==> src/rtl/door_pkg.sv <==
// Shared types and constants for the door-lock controller: configuration
// packet, PIN record, six-digit display packet and keypad codes.
package door_pkg;

  typedef struct packed {
    logic       status;
    logic [3:0] digit1;
    logic [3:0] digit2;
    logic [3:0] digit3;
    logic [3:0] digit4;
  } pinPac_t;

  typedef struct packed {
    logic        bip_status;
    logic [15:0] bip_time;
    logic [15:0] tranca_aut_time;
    pinPac_t     master_pin;
    pinPac_t     pin1;
    pinPac_t     pin2;
    pinPac_t     pin3;
    pinPac_t     pin4;
  } setupPac_t;

  typedef struct packed {
    logic [3:0] BCD5;
    logic [3:0] BCD4;
    logic [3:0] BCD3;
    logic [3:0] BCD2;
    logic [3:0] BCD1;
    logic [3:0] BCD0;
  } bcdPac_t;

  localparam logic [3:0] KEY_DIS   = 4'hA;
  localparam logic [3:0] KEY_ABORT = 4'hE;
  localparam logic [3:0] KEY_ENTER = 4'hF;
  localparam logic [3:0] BCD_BLANK = 4'hF;
  localparam logic [3:0] BCD_ERR   = 4'hE;

  typedef enum logic [2:0] {
    ST_IDLE,
    ST_ITEM,
    ST_COMMIT,
    ST_ABORT,
    ST_WAIT_LOW
  } setup_state_t;

  function automatic logic is_digit(input logic [3:0] k);
    return k <= 4'd9;
  endfunction

endpackage

==> src/rtl/sec_to_ticks.sv <==
// Converts a two-digit BCD seconds entry into clock ticks (1 kHz clock, so
// ticks = seconds * 1000) and flags whether it lies in the accepted range.
module sec_to_ticks #(
  parameter int T_MIN_S = 5,
  parameter int T_MAX_S = 60
) (
  input  logic [3:0]  tens,
  input  logic [3:0]  ones,
  output logic        in_range,
  output logic [15:0] ticks
);

  logic [6:0]  seconds;
  logic [16:0] ticks_wide;

  // Decimal value, range test and tick conversion; out-of-range values may
  // overflow 16 bits but are never stored.
  always_comb begin
    seconds    = 7'({3'b000, tens}) * 7'd10 + 7'({3'b000, ones});
    in_range   = (seconds >= 7'(T_MIN_S)) && (seconds <= 7'(T_MAX_S));
    ticks_wide = 17'(seconds) * 17'd1000;
    ticks      = ticks_wide[15:0];
  end

endmodule

==> src/rtl/setup_config.sv <==
// Setup-menu sequencer: walks the user through seven configuration items on
// the keypad, edits a shadow copy of the current configuration, and either
// commits it or aborts, signalling the end of the session with one pulse.
module setup_config
  import door_pkg::*;
#(
  parameter int TIMEOUT_TICKS = 30000,
  parameter int T_MIN_S       = 5,
  parameter int T_MAX_S       = 60,
  parameter int ERR_TICKS     = 1000
) (
  input  logic      clk,
  input  logic      rst,
  input  logic      setup_on,
  input  logic      key_valid,
  input  logic [3:0] key_code,
  input  setupPac_t data_setup_old,
  output setupPac_t data_setup_new,
  output logic      setup_end,
  output logic      setup_valid,
  output bcdPac_t   bcd_out,
  output logic      bcd_enable
);

  localparam int TO_W = $clog2(TIMEOUT_TICKS + 1);
  localparam int ER_W = $clog2(ERR_TICKS + 1);
  localparam logic [15:0] T_MIN_TICKS = 16'(T_MIN_S * 1000);

  function automatic setupPac_t reset_cfg();
    setupPac_t c;
    c                 = '0;
    c.bip_status      = 1'b1;
    c.bip_time        = T_MIN_TICKS;
    c.tranca_aut_time = T_MIN_TICKS;
    return c;
  endfunction

  setup_state_t    state;
  logic [2:0]      item;
  setupPac_t       shadow;
  logic [3:0][3:0] dig_buf;   // [0] is the most recent digit
  logic [2:0]      dig_cnt;
  logic [TO_W-1:0] to_cnt;
  logic [ER_W-1:0] err_cnt;

  logic [2:0]  dig_cap;
  logic [3:0]  tens_in;
  logic        sec_ok;
  logic [15:0] sec_ticks;
  pinPac_t     cur_pin;
  pinPac_t     pin_upd;
  setupPac_t   shadow_upd;
  setupPac_t   commit_cfg;
  logic        advance;
  logic        reject;

  sec_to_ticks #(
    .T_MIN_S (T_MIN_S),
    .T_MAX_S (T_MAX_S)
  ) u_sec_to_ticks (
    .tens     (tens_in),
    .ones     (dig_buf[0]),
    .in_range (sec_ok),
    .ticks    (sec_ticks)
  );

  // Buffer depth per item and the tens digit seen by the seconds converter.
  always_comb begin
    if (item == 3'd1)      dig_cap = 3'd1;
    else if (item <= 3'd3) dig_cap = 3'd2;
    else                   dig_cap = 3'd4;
    tens_in = (dig_cnt >= 3'd2) ? dig_buf[1] : 4'd0;
  end

  // Decode the current key against the current item: new shadow value and
  // whether it advances, is rejected, or neither (digits, ignored keys).
  always_comb begin
    cur_pin = shadow.pin4;
    case (item)
      3'd4:    cur_pin = shadow.pin1;
      3'd5:    cur_pin = shadow.pin2;
      3'd6:    cur_pin = shadow.pin3;
      default: cur_pin = shadow.pin4;
    endcase
    pin_upd    = cur_pin;
    shadow_upd = shadow;
    advance    = 1'b0;
    reject     = 1'b0;
    if (key_code == KEY_ENTER) begin
      if (dig_cnt == 3'd0) begin
        advance = 1'b1;
      end else begin
        case (item)
          3'd1: begin
            if (dig_buf[0] <= 4'd1) begin
              shadow_upd.bip_status = dig_buf[0][0];
              advance = 1'b1;
            end else reject = 1'b1;
          end
          3'd2: begin
            if (sec_ok) begin
              shadow_upd.bip_time = sec_ticks;
              advance = 1'b1;
            end else reject = 1'b1;
          end
          3'd3: begin
            if (sec_ok) begin
              shadow_upd.tranca_aut_time = sec_ticks;
              advance = 1'b1;
            end else reject = 1'b1;
          end
          default: begin
            if (dig_cnt == 3'd4 &&
                dig_buf != {shadow.master_pin.digit1, shadow.master_pin.digit2,
                            shadow.master_pin.digit3, shadow.master_pin.digit4}) begin
              pin_upd = {1'b1, dig_buf};
              advance = 1'b1;
            end else reject = 1'b1;
          end
        endcase
      end
    end else if (key_code == KEY_DIS && item >= 3'd4) begin
      pin_upd.status = 1'b0;
      advance        = 1'b1;
    end
    case (item)
      3'd4:    shadow_upd.pin1 = pin_upd;
      3'd5:    shadow_upd.pin2 = pin_upd;
      3'd6:    shadow_upd.pin3 = pin_upd;
      3'd7:    shadow_upd.pin4 = pin_upd;
      default: ;
    endcase
    commit_cfg            = shadow_upd;
    commit_cfg.master_pin = data_setup_old.master_pin;
  end

  // Session FSM with shadow, digit buffer, timeout and error counters.
  always_ff @(posedge clk) begin
    if (rst) begin
      state          <= ST_IDLE;
      item           <= 3'd1;
      dig_cnt        <= 3'd0;
      to_cnt         <= '0;
      err_cnt        <= '0;
      setup_end      <= 1'b0;
      setup_valid    <= 1'b0;
      data_setup_new <= reset_cfg();
    end else begin
      setup_end   <= 1'b0;
      setup_valid <= 1'b0;
      case (state)
        ST_IDLE: begin
          if (setup_on) begin
            shadow  <= data_setup_old;
            item    <= 3'd1;
            dig_cnt <= 3'd0;
            to_cnt  <= '0;
            err_cnt <= '0;
            state   <= ST_ITEM;
          end
        end
        ST_ITEM: begin
          if (!setup_on) begin
            err_cnt <= '0;
            state   <= ST_IDLE;
          end else if (key_valid) begin
            to_cnt  <= '0;
            err_cnt <= '0;
            if (key_code == KEY_ABORT) begin
              state     <= ST_ABORT;
              setup_end <= 1'b1;
            end else if (advance) begin
              shadow  <= shadow_upd;
              dig_cnt <= 3'd0;
              if (item == 3'd7) begin
                state          <= ST_COMMIT;
                setup_end      <= 1'b1;
                setup_valid    <= 1'b1;
                data_setup_new <= commit_cfg;
              end else begin
                item <= item + 3'd1;
              end
            end else if (reject) begin
              dig_cnt <= 3'd0;
              err_cnt <= ER_W'(ERR_TICKS);
            end else if (is_digit(key_code)) begin
              dig_buf <= {dig_buf[2:0], key_code};
              if (dig_cnt < dig_cap) dig_cnt <= dig_cnt + 3'd1;
            end
          end else begin
            if (err_cnt != '0) err_cnt <= err_cnt - ER_W'(1);
            if (to_cnt == TO_W'(TIMEOUT_TICKS - 1)) begin
              err_cnt   <= '0;
              state     <= ST_ABORT;
              setup_end <= 1'b1;
            end else begin
              to_cnt <= to_cnt + TO_W'(1);
            end
          end
        end
        ST_COMMIT, ST_ABORT: state <= ST_WAIT_LOW;
        ST_WAIT_LOW: if (!setup_on) state <= ST_IDLE;
        default: state <= ST_IDLE;
      endcase
    end
  end

  // Display mux: item number, right-aligned digits or the error pattern.
  always_comb begin
    bcd_enable = (state == ST_ITEM) || (state == ST_COMMIT) || (state == ST_ABORT);
    bcd_out    = {6{BCD_BLANK}};
    if (state == ST_ITEM) begin
      bcd_out.BCD5 = {1'b0, item};
      if (err_cnt != '0) begin
        bcd_out.BCD3 = BCD_ERR;
        bcd_out.BCD2 = BCD_ERR;
        bcd_out.BCD1 = BCD_ERR;
        bcd_out.BCD0 = BCD_ERR;
      end else begin
        if (dig_cnt >= 3'd1) bcd_out.BCD0 = dig_buf[0];
        if (dig_cnt >= 3'd2) bcd_out.BCD1 = dig_buf[1];
        if (dig_cnt >= 3'd3) bcd_out.BCD2 = dig_buf[2];
        if (dig_cnt >= 3'd4) bcd_out.BCD3 = dig_buf[3];
      end
    end
  end

endmodule

==> config.mk <==
export PLATFORM = ihp-sg13g2
export DESIGN_NAME = setup_config
export DESIGN_NICKNAME = d
export VERILOG_FILES = /design/src/rtl/door_pkg.sv /design/src/rtl/sec_to_ticks.sv /design/src/rtl/setup_config.sv
export SDC_FILE = /design/constraint.sdc
export NUM_CORES = 1
export LEC_CHECK = 0
export ABC_AREA = 1
export CELL_PAD_IN_SITES_DETAIL_PLACEMENT = 2
export CELL_PAD_IN_SITES_GLOBAL_PLACEMENT = 2
export CORE_ASPECT_RATIO = 0.7
export CORE_MARGIN = 24
export CORE_UTILIZATION = 41
export CTS_CLUSTER_SIZE = 8
export DETAILED_ROUTE_END_ITERATION = 16
export DONT_BUFFER_PORTS = 1
export MAX_ROUTING_LAYER = Metal4
export PLACE_DENSITY = 0.83
export SLEW_MARGIN = 20
export SYNTH_ARGS = -nofsm -noshare
export SYNTH_HDL_FRONTEND = slang
export SYNTH_SLANG_ARGS = --single-unit
export TNS_END_PERCENT = 5
==> constraint.sdc <==
create_clock -name clk -period 3.4 [get_ports clk]
set_input_delay 1.02 -clock clk [delete_from_list [all_inputs] [get_ports clk]]
set_output_delay 1.02 -clock clk [all_outputs]
set_load 0.1 [all_outputs]
# Word-level counts from Yosys, hierarchy flattened
# Index checks and enable logic that the tools add are counted.
# Widths: inputs -> output; s select.
# totals
register_bits,287
input_bits,126
out_inout_bits,145
# classes
addsub,5
multipliers,2
magnitude_cmp,11
n_eq_ne,31
muxes,91
n_bitwise,7
reduce_logical,23
# ops
op,n
$mux 118,5
$pmux 118 s2,1
$mux 17,7
$mux 16,7
$mux 10,8
$mux 3,23
$mux 33,2
$mux 15,4
$pmux 17 s3,1
$pmux 15 s2,1
$mux 4,6
$reduce_and 7->1,3
$mux 1,20
$pmux 10 s2,1
$eq 3x3->1 const B,6
$ne 16x16->1,1
$add 15x1->15 const B,1
$eq 15x15->1 const B,1
$ne 2x2->1 const B,7
$mul 7x7->13 const B,1
$eq 3x2->1 const B,4
$eq 4x4->1 const B,3
$ne 4x4->1 const B,3
$pmux 3 s2,2
33 further kinds,52

# Depth between registers and ports, before layout
# Gate-level depths: netlist of the first run.
# logic_depth
word_depth,16
depth_mapped,37
mapped_depth_nobuf,34

# Cells and area by module
# Synthesis of the first run repeated with hierarchy kept, for this count alone.
# unflattened
hier_cells,2291
area_unflattened_um2,30948.7
# modules_own_cells
module,instances,cells_each,area_each_um2,seq_area_each_um2
setup_config,1,1995,28394.0,14059.8
sec_to_ticks,1,296,2554.6,0.0

# Worst setup path after synthesis of the first run
# OpenSTA, ideal clock, no wires.
# synth_timing
path_kind,register -> output
start,register err_cnt[0]
end,output bcd_out[13] (netlist name)
arrival_time_ns,1.873
required_time_ns,2.380
path_slack_ns,0.507
path_stages_with_launch,14
path_buffers,1
cell_sequence,dfrbpq_1 -> nor2_1 -> nand2_1 -> inv_1 -> nand2_1 -> nor2_1 -> inv_1 -> nor2_1 -> nand2_1 -> nor2_1 -> nand2_1 -> nor3_1 -> buf_1 -> nand3b_1
# synth_rtl
element,line,rtl
from (decl),setup_config.sv:44,logic [ER_W-1:0] err_cnt;
from (signal assigned),setup_config.sv:185,err_cnt <= ER_W'(ERR_TICKS);
from (signal assigned),setup_config.sv:191,if (err_cnt != '0) err_cnt <= err_cnt - ER_W'(1);
to (decl),setup_config.sv:21,"output bcdPac_t bcd_out,"

# Final worst setup path of the first run
# layout_timing
start,register dig_cnt[2]
end,register data_setup_new[100] (netlist name)
# layout_via
elab_chain_cells,11
word_cells_on_any_way,21
cone_classes,1 x add/sub; 2 x mul; 3 x order compare; 1 x eq/ne; 10 x mux; 4 x reduce/logical
# layout_lines
element,line,rtl
from (decl),setup_config.sv:42,logic [2:0] dig_cnt;
from (signal assigned),setup_config.sv:188,if (dig_cnt < dig_cap) dig_cnt <= dig_cnt + 3'd1;
"parallel branches: the longest is 11 deep, another holds $mul 7x7->13",n/a,
to (signal assigned),setup_config.sv:147,data_setup_new <= reset_cfg();
to (signal assigned),setup_config.sv:179,data_setup_new <= commit_cfg;
to (decl),setup_config.sv:18,"output setupPac_t data_setup_new,"
# Several ways; the timed one is not identified.
# A chain may end at the register's enable or synchronous reset.

==> impl_metrics.csv, run 1 <==
group,metric,value,unit
outcome,outcome,"finished clean",
layout,diodes,0,
power_and_ir_drop,leakagePower,2370,nW
clocking,cts-root-buf,"buf_16",
clocking,clock_latency,0.27,ns
routing,postRouteAntennaNets,0,
min_path,whs_path_depth,2,
power_and_ir_drop,finalPower,0.0127,W
layout,final_nets,2525,
yosys,syn_area,29800,um2
min_path,hold_class,"reg -> reg",
sta,fmax,0.317,GHz
worst_setup_path,r2r-start,"dig_cnt[2]",
sta,layout_min_cycle_time,3.16,ns
worst_setup_path,r2r-end,"data_setup_new[100]",
power_and_ir_drop,intPower,0.00874,W
power_and_ir_drop,vdd.ir_drop.worst,0.0122,V
worst_setup_path,r2r_setup_slack,0.24,ns
worst_setup_path,required,3.54,ns
floorplan,dieArea,101000,um2
yosys,synth_compound_area_share,19.7,%
placement,port_buffers,0,
worst_setup_path,worstPathArrival,3.30,ns
yosys,synth_flop_cell,"dfrbpq_1",
routing,via_count,14700,
worst_setup_path,crit_path_start_kind,"flip-flop",
placement,hpwl,72500,um
clocking,cts_tree,"done",
routing,dr.pass1.iters,4,
worst_setup_path,critical_path.endpoint,"data_setup_new[100]",
routing,vias_per_cell,6.14,
worst_setup_path,critPathLaunch,"dig_cnt[2]",
placement,pre_cts_slack,0.202,ns
power_and_ir_drop,power.share.sequential,45.2,%
sta,worst_pin_slew,0.769,ns
floorplan,die_w,370,um
worst_setup_path,crit_path_end_kind,"flip-flop",
power_and_ir_drop,p_sw,0.00398,W
layout,area_delta_synth_final,15.7,%
clocking,cts_hold_buf,0,
yosys,synth.area.mux_share,4.94,%
floorplan,core,70600,um2
layout,fin_area,34400,um2
yosys,postSynthAreaPerCell,14.8,um2
power_and_ir_drop,p_sw_share,31.3,%
sta,fin_ws,0.242,ns
floorplan,well_tap_count,0,
grt,track_usage,15.4,%
sta,rsz0062_at_grt,"yes",
clocking,numCtsBuffers,45,
routing,drc_errors,0,
floorplan,core.rowCount,58,
sta,fin_skew,0.00629,ns
sta,drv_fanout,0,
placement,gp_congestion,0.651,
grt,grt_max_degree,35,
routing,drt_iter0_drc,731,
routing,wl_per_cell,36.7,um
grt,overflow,0,
floorplan,initial_utilization,42.2,%
yosys,seq_area_frac_synth,47.2,%
sta,hold_viol,0,
clocking,clock_path_buffers,3,
yosys,ys_ff_latch,287,
sta,setup_viol,0,
yosys,yosysWarnings,1,
grt,grt_pass1_wl,128000,um
yosys,syn_inst,2009,
run,drv_cap,0,
clocking,clk_pin_slew,0.03,ns
worst_setup_path,reg2reg_depth,24,
clocking,h-tree-depth,3,
layout,fillers,4605,
grt,grt_pass1_vias,16100,
floorplan,die_y,273,um
routing,postRouteWirelength,88100,um
power_and_ir_drop,p_clk_share,25.2,%
grt,antenna_found_initial,0,
clocking,cts_sinks,287,
worst_setup_path,worst-setup-path-type,"reg -> reg",
power_and_ir_drop,power.density,370,nW/um2
sta,finalCritPeriodShare,92.9,%
power_and_ir_drop,share_comb_of_total_power,29.7,%
placement,place_area,32000,um2
worst_setup_path,worstPathMaxFanout,8,
yosys,ys_types,36,
yosys,synth_simple_gate_area_share,18.5,%
sta,maxSlewHeadroom,69.3,%
floorplan,io_pins,271,
sta,slew_viol_final,0,
yosys,synth_xor_area_share,1.66,%
yosys,synth_comb_area_leader,"compound AO/OA/AOI/OAI gates",
layout,drive_gt1_share,8.91,%
## flip-flops by register name, summed over array words and instances (netlist names)
signal and count:
setup_valid 1, data_setup_new 118, state 3, dig_buf 16, item 3, err_cnt 10
setup_end 1, to_cnt 15, shadow 117, dig_cnt 3
## layout by cell type, fill, tap and decap left out, drive strengths merged
cell    Yosys  layout
nor2      133     133
xor2        6       6
and3        3       3
nor3       40      40
a221oi      7       7
xnor2      28      28
nand3      72      72
buf       163     265
inv       155     156
nand3b      7       7
o21ai     322     322
a21oi     248     248
nor2b      14      14
nand4       6       6
a21o        2       2
tiehi       1     291
nand2b     15      15
mux2       81      81
a22oi      43      43
nor4        5       5
and2        7       7
nand2     364     364
dfrbpq    287     287
## Yosys cell counts (6+ instances only)
cell type  number  area, um2
o21ai_1       322       2920
nand2_1       299       2170
dfrbpq_1      287      14100
a21oi_1       230       2090
inv_1         142        773
nor2_1        123        893
buf_1         105        762
mux2_1         81       1470
nand3_1        72        653
nand2_2        65        708
a22oi_1        43        466
nor3_1         39        354
buf_2          35        318
xnor2_1        28        406
a21oi_2        18        261
buf_4          18        261
nor2b_1        13        118
inv_2          10       72.6
nor2_2         10        109
nand2b_1        9       81.6
a221oi_1        7        102
and2_1          7       63.5
nand3b_1        7       88.9
nand2b_2        6       87.1
nand4_1         6       65.3
xor2_1          6       87.1
## stage by stage
| stage | utilization [%] | cells | hold WS [ns] | TNS, ns |
|---|---|---|---|---|
| after global placement | 45.4 | 2349 | 0.277 | 0 |
| final | 48.8 | 2402 | 0.298 | 0 |
| after CTS | 48.6 | 2399 | 0.299 | 0 |
| after floorplan | - | 2299 | 0.268 | 0 |
| after detailed placement | 45.4 | 2349 | 0.291 | 0 |
| after global routing | 48.8 | 2402 | 0.320 | -0.0877 |
## per-layer routing
layer   part of all wire [%]  GRT usage, %  routed length (um)
Metal2                    53          26.7               46600
Metal3                    45          18.4               39900
Metal4                   1.9         0.132                1630
Metal5                     0             -                   0
## power by group through the flow
stage | registers [W] | clock network [W] | logic [W]
after floorplan | 0.00556 | 0 | 0.00286
after global placement | 0.00574 | 0 | 0.00351
after detailed placement | 0.00577 | 0 | 0.00369
after CTS | 0.00574 | 0.00322 | 0.00373
after global routing | 0.00580 | 0.00335 | 0.00417
final | 0.00575 | 0.00320 | 0.00378
## critical path, stage by stage, from the launching register on
cell and delay, ns:
dfrbpq_1 0.22, nor2_2 0.19, nor2_2 0.13, inv_2 0.08
nand2_2 0.07, nand2_2 0.04, xor2_1 0.24, nand2_2 0.11
xnor2_1 0.12, buf_4 0.17, nand3_1 0.14, nand3_1 0.11
nand3_1 0.20, nand2_2 0.10, nand2_1 0.08, a21oi_2 0.11
xnor2_1 0.16, xnor2_1 0.16, nor2_1 0.11, nand2_2 0.07
nand2_2 0.04, nand2_2 0.06, xnor2_1 0.16, a21oi_2 0.11
a21oi_2 0.07
## cells by family (layout without fill, tap and decap cells)
logic type             count (synthesis)  in the layout
other                                  1            291
flip-flops                           287            287
AO/OA/AOI/OAI                        622            622
buffers and inverters                318            421
AND/OR/NAND/NOR                      666            666
XOR/XNOR                              34             34
multiplexers                          81             81
## worst min-delay path by stage
stage,slack (ns),start,endpoint
5_1_grt,0.32,shadow[94],shadow[94]
2_1_floorplan,0.27,shadow[113],shadow[113]
4_1_cts,0.30,shadow[113],shadow[113]
3_3_place_gp,0.28,shadow[97],shadow[97]
6_report,0.30,shadow[113],shadow[113]
3_5_place_dp,0.29,shadow[113],shadow[113]
## cell type report
cell class / instances / area [um2] / area share, %
clock buffers: 49 / 2220 / 6.46
clock inverters: 1 / 5.44 / 0.0158
inverters: 155 / 887 / 2.58
multi-input cells: 1403 / 13400 / 38.8
flip-flops and latches: 287 / 14100 / 40.8
tie cells: 291 / 2110 / 6.13
repair buffers: 216 / 1770 / 5.14
## what timing repair did
item / CTS / global route
pin swaps: 0 / 4
setup buffers: 0 / 3
endpoints found under the setup margin: 8 / 111
gates resized for setup: 4 / 31
hold endpoints to repair: 0 / 0
Note: power is estimated with default switching activity, not from simulation.
==> run 2, diff against run 1 <==
--- a/config.mk
+++ b/config.mk
@@ -14,7 +14,6 @@
 export CTS_CLUSTER_SIZE = 8
 export DETAILED_ROUTE_END_ITERATION = 16
 export DONT_BUFFER_PORTS = 1
-export MAX_ROUTING_LAYER = Metal4
 export PLACE_DENSITY = 0.83
 export SLEW_MARGIN = 20
 export SYNTH_ARGS = -nofsm -noshare
==> constraint.sdc (replaced) <==
create_clock -name clk -period 3.4 [get_ports clk]
set_input_delay 1.02 -clock clk [delete_from_list [all_inputs] [get_ports clk]]
set_output_delay 1.02 -clock clk [all_outputs]
set_load 0.02 [all_outputs]
==> run 2 against run 1 <==
Combinational power barely moved. Cell count fell by 0.29%. Die area did not move. Sequential power barely moved. Sequential cell count did not move. Register-to-register slack got worse by 0.03 ns. Design area fell by 0.22%. First-iteration DRC count rose by 11%. Critical endpoint is now data_setup_new[114]. Sequential share of layout area rose by 0.088 points. Power fell by 0.14%. Clock-buffer cell count did not move. Non-clock buffer count fell by 7.
==> impl_metrics.csv, run 2 (same netlist as run 1, synthesis figures left out) <==
group,metric,value,unit
worst_setup_path,crit_slowest_cell,"dfrbpq_1",
min_path,hold_path.startpoint,"shadow[115]",
grt,overflow,0,
clocking,cts_hold_buf,0,
placement,gp_congestion,0.513,
sta,hold_viol,0,
clocking,numCtsBuffers,45,
layout,fillers,4614,
min_path,hold_class,"reg -> reg",
sta,setup_viol,0,
worst_setup_path,worstPathMaxFanout,7,
sta,rsz0062_at_grt,"yes",
sta,layout_min_cycle_time,3.19,ns
routing,postRouteWirelength,89700,um
floorplan,die_y,273,um
worst_setup_path,cp_common_cell,"nand3_1",
floorplan,die_w,370,um
sta,finalCritPeriodShare,93.8,%
routing,wl_metal4,1740,um
routing,drt_iter0_drc,815,
layout,fin_util,48.7,%
floorplan,core.rowCount,58,
floorplan,initial_utilization,42.2,%
grt,grt_pass1_wl,129000,um
layout,most-common-layout-cells,"322 x o21ai_1, 298 x nand2_1, 291 x tiehi",
sta,fmax,0.314,GHz
sta,worst_hold_slack,0.298,ns
clocking,clk_pin_slew,0.03,ns
worst_setup_path,worstPathArrival,3.33,ns
routing,postRouteAntennaNets,0,
layout,top_register,"data_setup_new",
layout,diodes,0,
clocking,clock_latency,0.28,ns
grt,antenna_found_initial,0,
placement,port_buffers,0,
worst_setup_path,crit_family,"simple AND/OR/NAND/NOR gates",
layout,largest_reg_flops,118,
routing,highest-signal-layer,"Metal4",
clocking,cts-root-buf,"buf_16",
routing,drt-metal2-wl,47700,um
routing,via_count,14800,
routing,wl_per_cell,37.5,um
layout,final_nets,2518,
sta,maxSlewHeadroom,68.0,%
floorplan,io_pins,271,
layout,regArea,14100,um2
routing,dr.pass1.iters,5,
grt,grt_pass1_vias,16000,
power_and_ir_drop,leakagePower,2390,nW
grt,track_usage,11.3,%
clocking,cts_sinks,287,
floorplan,well_tap_count,0,
worst_setup_path,critPathLaunch,"dig_cnt[2]",
worst_setup_path,r2r-start,"dig_cnt[2]",
layout,drive_gt1_share,8.48,%
power_and_ir_drop,vdd.ir_drop.worst,0.0107,V
sta,slew_viol_final,0,
worst_setup_path,crit_path_end_kind,"flip-flop",
routing,drc_errors,0,
grt,grt_max_degree,35,
worst_setup_path,slowest_delay,0.24,ns
worst_setup_path,crit_path_start_kind,"flip-flop",
clocking,h-tree-depth,3,
worst_setup_path,worst-setup-path-type,"reg -> reg",
layout,top_regs,"data_setup_new (118), shadow (117), dig_buf (16)",
clocking,cts_tree,"done",
sta,worst_pin_slew,0.802,ns
clocking,clock_path_buffers,3,
layout,layout_commonest_cell,"o21ai_1",
layout,area_delta_synth_final,15.4,%
floorplan,core,70600,um2
sta,fin_skew,0.00869,ns
worst_setup_path,critPathBufInv,3,
run,drv_cap,0,
floorplan,dieArea,101000,um2
routing,vias_per_cell,6.18,
outcome,outcome,"finished clean",
power_and_ir_drop,power.density,370,nW/um2
routing,wl_metal3,40300,um
placement,hpwl,73300,um
layout,multiInputGateArea,13400,um2
worst_setup_path,required,3.54,ns
sta,drv_fanout,0,
## run 2: changes by cell type in the layout (fill, tap and decap cells not counted)
cell and delta:
nand2_2 -1, buf_2 -7, buf_8 +2, nor2_2 +2, inv_4 +1, nand2_1 +1, buf_4 -7, nor2_1 -2
inv_2 -1, buf_1 +5
## run 2: what timing repair did
action                                 4_1_cts  5_1_grt
endpoints found under the hold margin        0        0
gates resized for setup                      2        9
cloned                                       0        0
setup endpoints to repair                   13      137
pin swaps                                    2        6
setup buffers                                0       21
## run 2: area by class of cell
| class | count | area share, % |
|---|---|---|
| Timing Repair Buffer | 209 | 4.92 |
| Sequential cell | 287 | 40.9 |
| Inverter | 155 | 2.59 |
| Tie cell | 291 | 6.15 |
| Clock buffer | 49 | 6.47 |
| Clock inverter | 1 | 0.0158 |
| Multi-Input combinational cell | 1403 | 38.9 |
## run 2: path summary, 6_finish.rpt
| check | slack, ns | cells past startpoint | end |
|---|---|---|---|
| min reg2reg | 0.30 | 2 | shadow[115] |
| min | 0.30 | 2 | shadow[115] |
| max reg2reg | 0.21 | 26 | data_setup_new[114] |
| max | 0.21 | 26 | data_setup_new[114] |
## run 2: report_power, final
part / switching (W) / internal, W
combinational: 0.00247 / 0.00129
sequential: 0.000390 / 0.00536
clock: 0.00109 / 0.00210
total: 0.00396 / 0.00875
## run 2: routing by layer
metal | global-route usage, % | up-vias
Metal1 | - | 7443
Metal2 | 27.4 | 7153
Metal3 | 18.5 | 203
Metal4 | 0.132 | 0
Metal5 | 0 | -
## run 2: per-stage QoR
| step | worst slack [ns] | setup TNS (ns) | power, W | cells | cell area, um2 |
|---|---|---|---|---|---|
| final | 0.211 | 0 | 0.0127 | 2395 | 34400 |
| after global routing | -0.0469 | -0.260 | 0.0133 | 2395 | 34400 |
| after CTS | -0.121 | -0.357 | 0.0126 | 2374 | 34100 |
| after detailed placement | 0.0711 | 0 | 0.00935 | 2324 | 31900 |
| after global placement | 0.294 | 0 | 0.00916 | 2324 | 31900 |
| after floorplan | 0.743 | 0 | 0.00834 | 2299 | 31900 |
## run 2: worst min-delay path: cells and delay by family (launching register included)
family        cells  cell delay, ns
simple gates      2            0.09
flops             1            0.17
==> run 3, diff against run 2 <==
--- a/config.mk
+++ b/config.mk
@@ -6,7 +6,7 @@
 export NUM_CORES = 1
 export LEC_CHECK = 0
 export ABC_AREA = 1
-export CELL_PAD_IN_SITES_DETAIL_PLACEMENT = 2
+export CELL_PAD_IN_SITES_DETAIL_PLACEMENT = 0
 export CELL_PAD_IN_SITES_GLOBAL_PLACEMENT = 2
 export CORE_ASPECT_RATIO = 0.7
 export CORE_MARGIN = 24
@@ -15,7 +15,6 @@
 export DETAILED_ROUTE_END_ITERATION = 16
 export DONT_BUFFER_PORTS = 1
 export PLACE_DENSITY = 0.83
-export SLEW_MARGIN = 20
 export SYNTH_ARGS = -nofsm -noshare
 export SYNTH_HDL_FRONTEND = slang
 export SYNTH_SLANG_ARGS = --single-unit
==> run 3 against run 2 <==
Register-to-register slack better by 0.05 ns. Sequential power is essentially flat. Die area is the same. Design area decreased by 0.49%. Power decreased by 2.5%. Worst hold slack got worse by 0.00095 ns. Largest cell class unchanged. Clock skew barely moved. Core utilization is 0.24 points lower. Non-clock buffer count decreased by 16. Sequential cell count unchanged.
==> impl_metrics.csv, run 3 (same netlist as run 1, synthesis figures left out) <==
group,metric,value,unit
placement,port_buffers,0,
routing,drt-metal2-wl,38000,um
clocking,h-tree-depth,3,
routing,postRouteAntennaNets,0,
routing,via_count,14300,
layout,final_nets,2502,
clocking,clock_path_buffers,3,
min_path,hold_class,"reg -> reg",
floorplan,core.rowCount,58,
grt,grt_max_degree,35,
floorplan,initial_utilization,42.2,%
placement,hpwl,64700,um
sta,fmax,0.319,GHz
worst_setup_path,path_cells,"nor2_2 -> nor2_2 -> inv_2 -> nand2_2 -> nand2_2 -> xor2_1 -> nand2_2 -> xnor2_1 -> inv_4 -> nand2_2 -> nand3_1 -> nand2_2 -> nand2_2 -> and2_1 -> xnor2_1 -> xnor2_1 -> xnor2_1 -> nor2_1 -> nand2_2 -> nand2_2 -> nand2_2 -> xnor2_1 -> a21oi_2 -> a21oi_2",
worst_setup_path,required,3.55,ns
sta,fin_skew,0.00888,ns
run,drv_cap,0,
worst_setup_path,critical_path.endpoint,"data_setup_new[116]",
layout,diodes,0,
power_and_ir_drop,leakagePower,2430,nW
sta,drv_fanout,0,
sta,fin_ws,0.265,ns
layout,drive_gt1_share,8.28,%
routing,wl_metal3,38600,um
routing,postRouteWirelength,77800,um
clocking,cts_tree,"done",
layout,top_register,"data_setup_new",
worst_setup_path,worstPathMaxFanout,8,
layout,layout_commonest_cell,"o21ai_1",
worst_setup_path,r2r-start,"dig_cnt[1]",
worst_setup_path,r2r-end,"data_setup_new[116]",
worst_setup_path,cp_common_cell,"nand2_2",
worst_setup_path,worstPathArrival,3.28,ns
worst_setup_path,r2r_setup_slack,0.27,ns
grt,antenna_found_initial,0,
worst_setup_path,crit_family,"simple AND/OR/NAND/NOR gates",
routing,drt_iter0_drc,802,
grt,overflow,0,
clocking,cts-root-buf,"buf_16",
worst_setup_path,crit_path_end_kind,"flip-flop",
sta,finalCritPeriodShare,92.2,%
grt,grt_pass1_wl,112000,um
floorplan,dieArea,101000,um2
routing,vias_per_cell,6.01,
clocking,cts_sinks,287,
floorplan,core,70600,um2
worst_setup_path,cp.depth,24,
clocking,clock_latency,0.28,ns
layout,top_regs,"data_setup_new (118), shadow (117), dig_buf (16)",
worst_setup_path,critPathLaunch,"dig_cnt[1]",
floorplan,io_pins,271,
sta,worst_pin_slew,0.879,ns
power_and_ir_drop,finalPower,0.0124,W
floorplan,well_tap_count,0,
sta,slew_viol_final,0,
sta,rsz0062_at_grt,"yes",
routing,wl_metal4,1150,um
sta,hold_viol,0,
sta,maxSlewHeadroom,65.0,%
routing,highest-signal-layer,"Metal5",
floorplan,die_y,273,um
grt,track_usage,9.89,%
sta,setup_viol,0,
worst_setup_path,reg2reg_depth,24,
layout,area_delta_synth_final,14.8,%
clocking,clk_pin_slew,0.03,ns
worst_setup_path,crit_path_start_kind,"flip-flop",
power_and_ir_drop,power.density,362,nW/um2
worst_setup_path,worst-setup-path-type,"reg -> reg",
routing,drc_errors,0,
layout,most-common-layout-cells,"322 x o21ai_1, 298 x nand2_1, 291 x tiehi",
outcome,outcome,"finished clean",
layout,largest_reg_flops,118,
power_and_ir_drop,vdd.ir_drop.worst,0.0112,V
clocking,numCtsBuffers,45,
worst_setup_path,crit_slowest_cell,"xnor2_1",
placement,pre_cts_slack,0.205,ns
routing,dr.pass1.iters,5,
sta,layout_min_cycle_time,3.13,ns
grt,grt_pass1_vias,14800,
placement,gp_congestion,0.513,
worst_setup_path,slowest_delay,0.36,ns
routing,wl_per_cell,32.7,um
floorplan,die_w,370,um
worst_setup_path,critPathBufInv,2,
-- run 3: changes by cell type in the layout (fill, tap and decap cells not counted), sizes merged --
cell | before | now
buf | 258 | 242
-- run 3: timing repair --
action / 4_1_cts / 5_1_grt
setup endpoints to repair: 0 / 78
resized for setup: 0 / 10
setup buffers: 0 / 5
hold buffers: 0 / 0
-- run 3: how the worst min path moves through the flow --
| stage | endpoint | startpoint | slack, ns | cells past startpoint |
|---|---|---|---|---|
| after CTS | shadow[113] | shadow[113] | 0.30 | 2 |
| after global routing | shadow[116] | shadow[116] | 0.32 | 2 |
| after floorplan | shadow[113] | shadow[113] | 0.27 | 2 |
| after detailed placement | shadow[113] | shadow[113] | 0.29 | 2 |
| final | shadow[99] | shadow[99] | 0.30 | 2 |
| after global placement | shadow[113] | shadow[113] | 0.28 | 2 |
-- run 3: routing by layer --
| metal | vias to the layer above | global-route usage, % |
|---|---|---|
| Metal5 | - | 0 |
| Metal1 | 7408 | - |
| Metal3 | 186 | 18.0 |
| Metal2 | 6700 | 21.9 |
| Metal4 | 2 | 0.00850 |
-- run 3: report_power, final --
part | switching (W) | total, W | internal (W)
sequential | 0.000370 | 0.00573 | 0.00536
clock | 0.00109 | 0.00319 | 0.00210
combinational | 0.00222 | 0.00348 | 0.00126
total | 0.00368 | 0.0124 | 0.00871
-- run 3: worst register-to-register path, delay by kind of cell, from the launching register on --
family	cells	stage delay [ns]
AOI/OAI and AO/OA	2	0.15
xor gates and xnor gates	6	1.19
buffers and inverters	2	0.19
DFF	1	0.22
and+or+nand+nor	14	1.27
-- run 3: cell type report --
cell class / instances / area, um2
Inverter: 155 / 889
Clock inverter: 1 / 5.44
Sequential cell: 287 / 14100
Tie cell: 291 / 2110
Timing Repair Buffer: 193 / 1530
Clock buffer: 49 / 2220
Fill cell: 4234 / 36400
Multi-Input combinational cell: 1403 / 13400
-- run 3: per-stage QoR --
step	hold slack, ns	setup TNS [ns]	cell area [um2]	util [%]	instances
after floorplan	0.268	0	31900	-	2299
after global placement	0.278	0	31900	45.2	2324
after detailed placement	0.288	0	31900	45.2	2324
after CTS	0.296	0	34100	48.3	2374
after global routing	0.316	-0.411	34200	48.4	2379
final	0.297	0	34200	48.4	2379
